**src/rtl/cla16_mp_seq.sv**
```systemverilog
// Multi-word add/sub sequencer around an external cla16; result word k is registered 1 cycle after its operand handshake,
// in_ready stalls on a full output register. Define CLA16_MP_SEQ_ZERO_EN to build the all-words-zero flag.
module cla16_mp_seq #(
   parameter int CW = 3
) (
   input  logic          clk,
   input  logic          rst_n,
   input  logic          start,
   input  logic          sub,
   input  logic [CW-1:0] nwords,
   output logic          busy,
   input  logic          in_valid,
   output logic          in_ready,
   input  logic [15:0]   in_a,
   input  logic [15:0]   in_b,
   output logic [15:0]   add_a,
   output logic [15:0]   add_b,
   output logic          add_cin,
   input  logic [15:0]   add_sum,
   input  logic          add_g,
   input  logic          add_p,
   output logic          out_valid,
   input  logic          out_ready,
   output logic [15:0]   out_sum,
   output logic          out_last,
   output logic          done,
   output logic          cout,
   output logic          ovf,
   output logic          zero
);

   typedef enum logic [1:0] {S_IDLE, S_RUN, S_FLUSH} state_t;

   state_t        r_state;
   logic          r_sub;
   logic [CW-1:0] r_nwords;
   logic [CW-1:0] r_wcnt;
   logic          r_carry;
   logic [15:0]   r_out_sum;
   logic          r_out_valid;
   logic          r_out_last;
   logic          r_done;
   logic          r_cout;
   logic          r_ovf;

   logic          w_c16;
   logic          w_hs;
   logic          w_out_take;
   logic          w_ovf;
   logic          w_last;

   assign busy       = (r_state != S_IDLE);
   assign in_ready   = (r_state == S_RUN) & (~r_out_valid | out_ready);
   assign add_a      = in_a;
   assign add_b      = r_sub ? ~in_b : in_b;
   assign add_cin    = r_carry;
   assign w_c16      = add_g | (add_p & r_carry);
   assign w_hs       = in_valid & in_ready;
   assign w_out_take = r_out_valid & out_ready;
   // Carry into bit 15 recovered from the sum bit; overflow is its mismatch with the word carry.
   assign w_ovf      = w_c16 ^ (add_sum[15] ^ in_a[15] ^ add_b[15]);
   assign w_last     = (r_wcnt == r_nwords);

   assign out_valid  = r_out_valid;
   assign out_sum    = r_out_sum;
   assign out_last   = r_out_last;
   assign done       = r_done;
   assign cout       = r_cout;
   assign ovf        = r_ovf;

`ifdef CLA16_MP_SEQ_ZERO_EN
   logic r_zero_acc;
   assign zero = r_zero_acc;

   always_ff @(posedge clk or negedge rst_n) begin
      if (!rst_n)
         r_zero_acc <= 1'b0;
      else if (r_state == S_IDLE && start)
         r_zero_acc <= 1'b1;
      else if (w_hs)
         r_zero_acc <= r_zero_acc & (add_sum == 16'h0000);
   end
`else
   assign zero = 1'b0;
`endif

   always_ff @(posedge clk or negedge rst_n) begin
      if (!rst_n) begin
         r_state     <= S_IDLE;
         r_sub       <= 1'b0;
         r_nwords    <= '0;
         r_wcnt      <= '0;
         r_carry     <= 1'b0;
         r_out_sum   <= 16'h0000;
         r_out_valid <= 1'b0;
         r_out_last  <= 1'b0;
         r_done      <= 1'b0;
         r_cout      <= 1'b0;
         r_ovf       <= 1'b0;
      end else begin
         r_done <= 1'b0;
         case (r_state)
            S_IDLE: begin
               if (start) begin
                  r_sub    <= sub;
                  r_nwords <= nwords;
                  r_carry  <= sub;
                  r_wcnt   <= '0;
                  r_cout   <= 1'b0;
                  r_ovf    <= 1'b0;
                  r_state  <= S_RUN;
               end
            end
            S_RUN: begin
               if (w_out_take)
                  r_out_valid <= 1'b0;
               if (w_hs) begin
                  r_out_sum   <= add_sum;
                  r_out_valid <= 1'b1;
                  r_carry     <= w_c16;
                  r_wcnt      <= r_wcnt + {{(CW-1){1'b0}}, 1'b1};
                  if (w_last) begin
                     r_out_last <= 1'b1;
                     r_cout     <= w_c16;
                     r_ovf      <= w_ovf;
                     r_state    <= S_FLUSH;
                  end
               end
            end
            S_FLUSH: begin
               if (w_out_take) begin
                  r_done      <= 1'b1;
                  r_out_valid <= 1'b0;
                  r_out_last  <= 1'b0;
                  r_state     <= S_IDLE;
               end
            end
            default: r_state <= S_IDLE;
         endcase
      end
   end

endmodule

```
**config.mk**
```make
export PLATFORM = ihp-sg13g2
export DESIGN_NAME = cla16_mp_seq
export DESIGN_NICKNAME = d
export VERILOG_FILES = /design/src/rtl/cla16_mp_seq.sv
export SDC_FILE = /design/constraint.sdc
export NUM_CORES = 1
export LEC_CHECK = 0
export ABC_AREA = 1
export BUFFER_PORTS_ARGS = -buffer_cell sg13g2_buf_2
export CORE_ASPECT_RATIO = 0.7
export CORE_UTILIZATION = 48
export CTS_CLUSTER_DIAMETER = 200
export DETAILED_ROUTE_END_ITERATION = 8
export PLACE_DENSITY = 0.87
export SLEW_MARGIN = 10
export SYNTH_ARGS = -nofsm -noshare
export SYNTH_HDL_FRONTEND = slang
export SYNTH_SLANG_ARGS = --single-unit
export TNS_END_PERCENT = 10
```
**constraint.sdc**
```tcl
create_clock -name clk -period 2.1 [get_ports clk]
set_clock_uncertainty 0.2 [all_clocks]
set_input_delay 0.21 -clock clk [delete_from_list [all_inputs] [get_ports clk]]
set_output_delay 0.21 -clock clk [all_outputs]
set_load 0.05 [all_outputs]
```
==> results of run 1 <==
[state kept, by name, indices dropped and copies added, names as in the netlist]
signal / count
add_cin: 1
cout: 1
done: 1
out_last: 1
out_sum: 16
out_valid: 1
ovf: 1
r_nwords: 3
r_state: 2
r_sub: 1
r_wcnt: 3
[metal layers]
metal,share of wire,vias up,global-route usage
Metal4,0.017,0,0.000691
Metal3,0.38,20,0.101
Metal5,0,-,0
Metal2,0.61,584,0.184
Metal1,-,734,-
[worst paths after layout]
kind                            slack, ns  startpoint          to  cells after the start
worst max-delay path                 0.60       r_sub   add_b[11]                      3
max in group asynchronous            0.84       rst_n  out_sum[1]                      4
worst min-delay path                 0.05    in_valid   r_wcnt[0]                      3
worst max register to register       0.76  r_state[0]    out_last                      8
worst min register to register       0.10         ovf         ovf                      2
min in group asynchronous            0.37       rst_n   r_wcnt[1]                      2
[cell type report]
type,count,share of cell area
multi-input cells,96,0.287
inverters,12,0.0199
flip-flops and latches,31,0.370
clock inverters,1,0.00133
repair buffers,114,0.288
clock buffers,9,0.0319
tie cells,1,0.00177
[power breakdown]
part | internal [µW] | switching [µW] | total, µW
clock network | 158 | 137 | 295
logic | 568 | 1080 | 1650
registers | 1190 | 126 | 1320
[worst max-delay path: cells and delay by family, from the launching register on]
| family | cells | cell delay, ns |
|---|---|---|
| buffers and inverters | 2 | 0.44 |
| flip-flops | 1 | 0.26 |
| XOR/XNOR | 1 | 0.18 |
[kinds of logic after synthesis]
family / count (synthesis)
compound gates: 12
xor+xnor: 23
buf+inv: 33
flops: 31
mux: 20
other cells: 1
simple gates: 41
[through the flow]
stage	util	instance area [µm²]	setup WS, ns	cells
5_1_grt	0.682	4100	0.535	264
3_3_place_gp	0.599	3610	0.865	232
2_1_floorplan	-	2990	0.759	161
3_5_place_dp	0.599	3610	0.760	232
6_report	0.682	4100	0.596	264
4_1_cts	0.682	4100	0.596	264
[cell usage in the layout (no fill, tap or decap)]
cell and count:
nand2_2 8, buf_2 84, buf_1 8, nor2b_1 1, dlygate4sd3_1 22, buf_4 9
and3_1 1, inv_1 8, xnor2_1 6, o21ai_1 2, a21oi_2 2, mux2_1 20
nor2_1 7, nand2b_1 1, nor2_2 2, nand2_1 15, inv_2 3, dfrbpq_1 31
nor3_2 1, inv_4 2, nand3_1 5, tielo 1, xor2_1 17, a21oi_1 8
==> run_results.csv, run 1 <==
group,metric,value,unit
clocking,cts_sinks,31,
worst_setup_path,cp.required,1.69,ns
yosys,netlist.area_leader.share,0.508,
placement,gp_congestion,0.478,
yosys,synth_common_cells,"31 x dfrbpq_1, 20 x mux2_1, 17 x buf_1, 17 x xor2_1, 15 x nand2_1",
yosys,syn_area_per_cell,18.6,µm²
detailed_routing,drt_iter0_drc,96,
pwr,vdd_ir_drop_max,0.00494,V
layout,seq_area,1520,µm²
yosys,synth_comb_area_leader,"multiplexers",
floorplan,initial_core_util,0.497,
layout,multi_input_area,1180,µm²
timing,drv_fanout,0,
worst_setup_path,worstSetupPathType,"flip-flop to primary output",
clocking,htreeDepth,3,
worst_setup_path,crit_path_cell_trace,"buf_1 > xor2_1 > buf_2",
detailed_routing,post-route-drc-count,0,
detailed_routing,postRouteWirelength,6530,µm
detailed_routing,drtAntennaViolNets,0,
placement,dp_hpwl,5070,µm
detailed_routing,wl_metal2,3960,µm
clocking,postCtsSetupRepairBufs,0,
grt,grt_pass1_vias,1472,
yosys,synth-simple-area-share,0.121,
floorplan,dieHeight,101,µm
layout,fill_cells,280,
pwr,leakage,0.155,µW
placement,portBuffers,84,
yosys,synth_compound_area_frac,0.0401,
yosys,ys_types,23,
timing,worst_hold_slack,0.0525,ns
worst_setup_path,critPathMaxFanout,8,
worst_hold_path,min_path_type,"input port to flip-flop",
layout,diodes,0,
clocking,tritoncts,"done",
timing,fmax,0.665,GHz
clocking,clk_path_buf_depth,2,
timing,timing_hold_violations_final,0,
clocking,ctsResizeCount,0,
grt,overflow,0,
timing,worst_pin_slew,0.240,ns
yosys,synth_nets,220,
yosys,yosysTopAreaCell,"dfrbpq_1",
timing,fin_crit_sh,0.716,
floorplan,nWellTaps,0,
layout,areaGrowthSynthToFinish,37.2,%
floorplan,core.rowCount,17,
layout,nets,324,
grt,grt_antenna_before_repair,0,
yosys,synthCells,161,
timing,drv_slew,0,
yosys,synthMuxAreaShare,0.121,
pwr,powerDensity,796,nW/µm²
detailed_routing,wl_metal3,2460,µm
grt,grt_pass1_wl,9990,µm
clocking,cts_root_buf,"buf_4",
floorplan,core,6010,µm²
timing,slew_headroom,0.904,
pwr,power,3260,µW
grt,grt_use_total,0.0694,
grt,grt_start_max_net_pins,9,
timing,setup_viol,0,
detailed_routing,routedWlPerCell,24.7,µm
yosys,yosysMostFrequentCell,"dfrbpq_1",
worst_setup_path,arrival,1.09,ns
clocking,holdBufCountCts,22,
worst_setup_path,cp_slowest_cell,"dfrbpq_1",
floorplan,fp.dieW,129,µm
yosys,yosysWarnings,1,
clocking,cts.clk_slew.worst_paths,0.04,ns
worst_setup_path,critPathMaxStageDelay,0.26,ns
yosys,synth-xor-area-share,0.112,
worst_setup_path,startpoint_type,"flip-flop",
timing,fin_crit,1.50,ns
worst_setup_path,cp-end-kind,"primary output",
yosys,ys.flop_type,"dfrbpq_1",
clocking,cts_buffers,9,
detailed_routing,wl_metal4,108,µm
layout,layout-drive-gt1-share,0.420,
yosys,synth_area,2990,µm²
detailed_routing,routed_via_density,5.07,
timing,finalSetupTns,0,ns
clocking,insertion_delay,0.21,ns
floorplan,num_io_pins,116,
detailed_routing,firstDrtPassIters,4,
detailed_routing,vias,1338,
timing,rsz0062_at_grt,"no",
yosys,synth_area_leaders,"dfrbpq_1 51%, mux2_1 12%, xor2_1 8.3%",
job,max_cap_viol_count,0,
floorplan,dieArea,13100,µm²
yosys,ys_ff_latch,31,
run_status,status,"finished, final reports clean",
yosys,ys_seq_area_frac,0.508,
Power figures use the tool's default switching activity.
==> run 2: changes to the inputs <==
Settings changed: ABC_AREA 1 to 0, CORE_UTILIZATION 48 to 40, PLACE_DENSITY 0.87 to 0.78.
Clock period 2.1 ns to 1.2 ns, I/O delays scaled along.
==> run 2 against run 1 <==
Wire length grew 6.4%. Count of clock-buffer cells in the layout unchanged. Critical path depth rose by 1. Non-clock buffer count grew 12. Worst hold slack got worse by 0.012 ns. Sequential share of layout area decreased by 0.73 points. Core utilization decreased by 7.6 points. Cell area grew 2.3%. Flip-flop and latch count stayed put. Register-to-register slack worse by 0.72 ns. First-iteration DRC count shrank 50%. Final cell count is 1.9% lower. Largest cell class unchanged.
==> run_results.csv, run 2 <==
group,metric,value,unit
grt,grt_start_max_net_pins,9,
layout,multi_input_area,1120,µm²
yosys,synth_common_cells,"31 x dfrbpq_1, 19 x buf_1, 19 x xor2_1",
detailed_routing,vias,1354,
worst_setup_path,worstSetupPathType,"flip-flop to flip-flop",
placement,place_area,3570,µm²
yosys,ys.flop_type,"dfrbpq_1",
detailed_routing,routedWlPerCell,26.8,µm
grt,grt_pass1_wl,10300,µm
detailed_routing,post-route-drc-count,0,
grt,grt_use_total,0.0664,
layout,nets,319,
detailed_routing,drtAntennaViolNets,0,
yosys,synth_area_leaders,"dfrbpq_1 52%, xor2_1 9.4%, mux2_1 8.1%",
detailed_routing,wl_metal3,2760,µm
job,max_cap_viol_count,0,
worst_setup_path,cp_slowest_cell,"buf_4",
timing,setup_viol,0,
floorplan,initial_core_util,0.423,
layout,areaGrowthSynthToFinish,43.2,%
worst_setup_path,startpoint_type,"flip-flop",
yosys,ys_seq_area_frac,0.519,
timing,drv_fanout,0,
detailed_routing,postRouteWirelength,6950,µm
yosys,ys_types,28,
layout,diodes,0,
placement,gp_congestion,0.574,
grt,grt_pass1_vias,1482,
clocking,cts_root_buf,"buf_4",
placement,pre_cts_slack,-0.0196,ns
worst_setup_path,critPathMaxStageDelay,0.19,ns
clocking,cts_sinks,31,
clocking,cts.clk_slew.worst_paths,0.04,ns
pwr,vdd_ir_drop_max,0.0150,V
clocking,insertion_delay,0.22,ns
timing,worst_hold_slack,0.0400,ns
timing,timing_hold_violations_final,0,
worst_setup_path,crit_path_cell_trace,"nand2b_2 > nor3_2 > buf_4 > mux2_2",
placement,dp_hpwl,5110,µm
detailed_routing,firstDrtPassIters,4,
worst_setup_path,startpoint,"r_state[1]",
detailed_routing,wl_metal4,66,µm
pwr,power,5850,µW
clocking,htreeDepth,3,
worst_setup_path,arrival,1.06,ns
yosys,yosysWarnings,1,
worst_setup_path,reg2reg_to,"out_sum[12]",
detailed_routing,drt_iter0_drc,48,
timing,worst_pin_slew,0.221,ns
layout,fill_cells,334,
timing,rsz0062_at_grt,"yes",
worst_setup_path,cp-end-kind,"flip-flop",
detailed_routing,wl_metal2,4120,µm
floorplan,fp.dieW,137,µm
timing,slew_headroom,0.912,
layout,final_cell_mix,"79 x buf_2, 29 x dfrbpq_1, 23 x dlygate4sd3_1, 19 x xor2_1, 18 x buf_4",
layout,final_cell_area,4190,µm²
floorplan,core,6920,µm²
yosys,ys_ff_latch,31,
yosys,syn_area_per_cell,20.1,µm²
worst_hold_path,min_path_type,"input port to primary output",
clocking,clk_path_buf_depth,2,
detailed_routing,routed_via_density,5.23,
pwr,leakage,0.210,µW
floorplan,core.rowCount,18,
pwr,powerDensity,1400,nW/µm²
worst_setup_path,path_buf_inv,1,
layout,seq_area,1520,µm²
yosys,synth_area,2930,µm²
placement,portBuffers,84,
worst_setup_path,path_depth,4,
grt,grt_antenna_before_repair,0,
yosys,synthCells,146,
clocking,tritoncts,"done",
worst_setup_path,critPathTopFamily,"simple AND/OR/NAND/NOR gates",
yosys,netlist.area_leader.share,0.519,
floorplan,nWellTaps,0,
layout,layout-drive-gt1-share,0.440,
worst_setup_path,cp.required,1.10,ns
grt,overflow,0,
timing,drv_slew,0,
timing,fmax,0.860,GHz
timing,fin_crit_sh,0.969,
worst_setup_path,critPathMaxFanout,8,
layout,largest_reg_flops,16,
yosys,yosysTopAreaCell,"dfrbpq_1",
yosys,yosysMostFrequentCell,"dfrbpq_1",
detailed_routing,highest_layer,"Metal4",
timing,setup_ws,0.0371,ns
floorplan,num_io_pins,116,
floorplan,dieArea,14600,µm²
layout,layout_commonest_cell,"buf_2",
worst_setup_path,r2r_setup_slack,0.04,ns
worst_setup_path,reg2regPathDepth,4,
worst_setup_path,r2r_start,"r_state[1]",
yosys,synth_nets,205,
clocking,cts_buffers,9,
worst_setup_path,critPathCapture,"out_sum[12]",
timing,finalSetupTns,0,ns
floorplan,dieHeight,107,µm
run_status,status,"finished, final reports clean",
timing,fin_crit,1.16,ns
-- run 2: cell types whose count changed after synthesis, moves of 3 or more --
cell	change
a21o_1	+3
inv_2	-3
nand2_1	-10
nand2_2	-8
mux2_1	-7
nand3_1	-4
a21oi_1	-5
o21ai_1	+4
mux2_2	+8
xnor2_1	-3
-- run 2: repair_timing --
action / in CTS / in global routing
hold buffers: 24 / 0
pin swaps: 0 / 4
setup buffers: 0 / 1
endpoints found under the setup margin: 22 / 38
resized for setup: 7 / 13
hold endpoints to repair: 29 / 0
-- run 2: area by class of cell --
class | count | area share
clock buffers | 9 | 0.0312
clock inverters | 1 | 0.00130
inverters | 7 | 0.00909
multi-input cells | 84 | 0.267
flip-flops and latches | 31 | 0.363
tie cells | 1 | 0.00173
repair buffers | 126 | 0.327
-- run 2: where the power goes --
group / switching [µW] / internal, µW
registers: 196 / 2080
logic: 1840 / 1220
clock network: 237 / 276
total: 2270 / 3580
-- run 2: stage by stage --
stage,utilization,std cells
6_report,0.606,259
5_1_grt,0.606,259
4_1_cts,0.596,258
3_5_place_dp,0.515,224
3_3_place_gp,0.515,224
2_1_floorplan,-,146
-- run 2: kinds of logic after synthesis --
| group | synth area share |
|---|---|
| buffers and inverters | 0.0998 |
| XOR/XNOR | 0.109 |
| flip-flops | 0.519 |
| multiplexers | 0.135 |
| AO/OA/AOI/OAI | 0.0496 |
| other | 0.00248 |
| AND/OR/NAND/NOR | 0.0855 |
-- run 2: worst min-delay path by stage --
| stage | startpoint | to | slack (ns) | depth (start not counted) |
|---|---|---|---|---|
| 2_1_floorplan | rst_n | add_cin | 0.02 | 0 |
| 3_3_place_gp | in_a[10] | add_a[10] | 0.04 | 0 |
| 3_5_place_dp | in_a[10] | add_a[10] | 0.04 | 0 |
| 4_1_cts | add_p | cout | 0.03 | 4 |
| 5_1_grt | in_a[8] | add_a[8] | 0.04 | 0 |
| 6_report | in_a[10] | add_a[10] | 0.04 | 0 |
-- run 2: per-layer routing --
| metal | GRT usage | vias up |
|---|---|---|
| Metal5 | 0 | - |
| Metal4 | 0 | 0 |
| Metal3 | 0.0928 | 13 |
| Metal2 | 0.189 | 627 |
| Metal1 | - | 714 |
==> run 3: changes to the inputs <==
Settings changed: REMOVE_ABC_BUFFERS set to 1.
==> run 3 against run 2 <==
Count of clock-buffer cells in the layout unchanged. Via count increased by 1.0%. Worst setup slack worse by 0.023 ns. Non-clock buffer count up 2. Critical path type is now flip-flop to primary output. Maximum frequency decreased by 1.9%. Die area is the same. Wire length is 1.8% higher. Sequential share of layout area shrank 0.78 points. Power grew 2.5%. Critical endpoint is now add_b[14]. Critical path depth did not move. Flip-flop and latch count did not move.
==> run_results.csv, run 3 (synthesis results as in run 2) <==
group,metric,value,unit
run_status,status,"finished, final reports clean",
worst_setup_path,cp_slowest_cell,"dfrbpq_2",
layout,largest_reg_flops,16,
detailed_routing,firstDrtPassIters,4,
layout,finalNonFillerCells,261,
grt,grt_antenna_before_repair,0,
placement,dp_hpwl,5370,µm
worst_setup_path,critPathMaxFanout,6,
timing,drv_fanout,0,
layout,seq_area,1520,µm²
worst_setup_path,startpoint_type,"flip-flop",
floorplan,num_io_pins,116,
job,max_cap_viol_count,0,
clocking,tritoncts,"done",
timing,setup_ws,0.0141,ns
timing,slew_headroom,0.917,
worst_setup_path,startpoint,"r_sub",
grt,grt_pass1_wl,10400,µm
timing,timing_hold_violations_final,0,
placement,gp_congestion,0.615,
pwr,seqPwrFrac,0.375,
worst_setup_path,crit_top_cell,"buf_8",
placement,pre_cts_slack,0.0263,ns
pwr,power_frac_clock,0.085,
detailed_routing,post-route-drc-count,0,
worst_setup_path,cp.required,0.88,ns
pwr,vdd_ir_drop_max,0.0109,V
floorplan,nWellTaps,0,
layout,fill_cells,336,
layout,areaGrowthSynthToFinish,46.2,%
pwr,combPwrFrac,0.539,
worst_setup_path,crit_path_cell_trace,"buf_8 > buf_4 > xor2_1 > buf_8",
layout,nets,321,
clocking,insertion_delay,0.22,ns
detailed_routing,routedWlPerCell,27.1,µm
grt,overflow,0,
placement,dp_cells,224,
pwr,powerDensity,1400,nW/µm²
clocking,cts_sinks,31,
clocking,cts_buffers,9,
timing,setup_viol,0,
layout,multi_input_area,1110,µm²
worst_setup_path,cp-end-kind,"primary output",
detailed_routing,vias,1368,
layout,layout_commonest_cell,"buf_2",
floorplan,dieArea,14600,µm²
timing,worst_pin_slew,0.207,ns
clocking,htreeDepth,3,
detailed_routing,drtAntennaViolNets,0,
worst_setup_path,worstSetupPathType,"flip-flop to primary output",
worst_setup_path,arrival,0.87,ns
worst_setup_path,critPathMaxStageDelay,0.19,ns
pwr,swShare,0.382,
timing,fmax,0.843,GHz
layout,diodes,0,
floorplan,initial_core_util,0.423,
timing,rsz0062_at_grt,"yes",
timing,drv_slew,0,
worst_hold_path,min_path_type,"input port to flip-flop",
detailed_routing,routed_via_density,5.24,
grt,grt_use_total,0.0683,
detailed_routing,drt_iter0_drc,106,
pwr,p_switching,2290,µW
detailed_routing,postRouteWirelength,7070,µm
layout,final_cell_mix,"77 x buf_2, 30 x dfrbpq_1, 24 x dlygate4sd3_1, 19 x xor2_1, 17 x buf_4",
floorplan,fp.dieW,137,µm
worst_hold_path,min-delay-start,"in_valid",
grt,grt_pass1_vias,1475,
pwr,intPower,3700,µW
timing,fin_crit_sh,0.988,
pwr,leakage,0.206,µW
placement,portBuffers,84,
timing,fin_crit,1.19,ns
clocking,cts.clk_slew.worst_paths,0.04,ns
floorplan,core,6920,µm²
grt,grt_start_max_net_pins,9,
clocking,cts_root_buf,"buf_4",
worst_setup_path,r2r_start,"r_state[1]",
floorplan,core.rowCount,18,
layout,layout-drive-gt1-share,0.437,
clocking,clk_path_buf_depth,2,
floorplan,dieHeight,107,µm
-- run 3: through the flow --
step                      TNS (ns)  total power [µW]  cell area, µm²   util  hold WS, ns
final                            0              6000            4280  0.618       0.0339
after detailed placement         0              5150            3570  0.515       0.0412
after global placement           0              5120            3570  0.515       0.0412
after floorplan              -7.00              4280            2670      -       0.0170
after global routing        -0.815              6270            4280  0.618       0.0414
after CTS                        0              5840            4160  0.601       0.0106
-- run 3: metal layers --
| metal | share of wire | track usage | vias up | wire (µm) |
|---|---|---|---|---|
| Metal1 | - | - | 715 | - |
| Metal2 | 0.51 | 0.166 | 626 | 3620 |
| Metal3 | 0.46 | 0.113 | 27 | 3250 |
| Metal4 | 0.029 | 0.00338 | 0 | 208 |
| Metal5 | 0 | 0 | - | 0 |
-- run 3: path summary, 6_finish.rpt --
kind / end / depth (start not counted) / slack [ns]
worst max-delay path: add_b[14] / 4 / 0.01
worst min-delay path: out_valid / 5 / 0.03
worst max register to register: out_sum[0] / 4 / 0.02
worst min register to register: out_last / 2 / 0.10
max in group asynchronous: out_sum[7] / 3 / 0.21
min in group asynchronous: cout / 2 / 0.31
-- run 3: cell type report --
| cell class | instances | share of cell area |
|---|---|---|
| Clock buffer | 9 | 0.0305 |
| Multi-Input combinational cell | 84 | 0.260 |
| Inverter | 7 | 0.00890 |
| Sequential cell | 31 | 0.355 |
| Timing Repair Buffer | 128 | 0.342 |
| Clock inverter | 1 | 0.00127 |
| Tie cell | 1 | 0.00170 |
-- run 3: critical path, delay by kind of cell (launching register included) --
family,cells,cell delay (ns)
flip-flops,1,0.19
XOR/XNOR,1,0.14
buffers and inverters,3,0.31
-- run 3: power by group through the flow --
stage	registers [µW]	logic, µW	clock network [µW]
floorplan	2880	1410	0
global route	2290	3410	574
global placement	2260	2860	0
detailed placement	2260	2890	0
CTS	2260	3060	524
finish	2250	3230	511
-- run 3: repair_timing --
item | CTS | global route
setup buffers | 1 | 2
hold buffers | 24 | 0
endpoints found under the hold margin | 30 | 0
resized for setup | 11 | 13
pin swaps | 1 | 4
setup endpoints to repair | 15 | 33
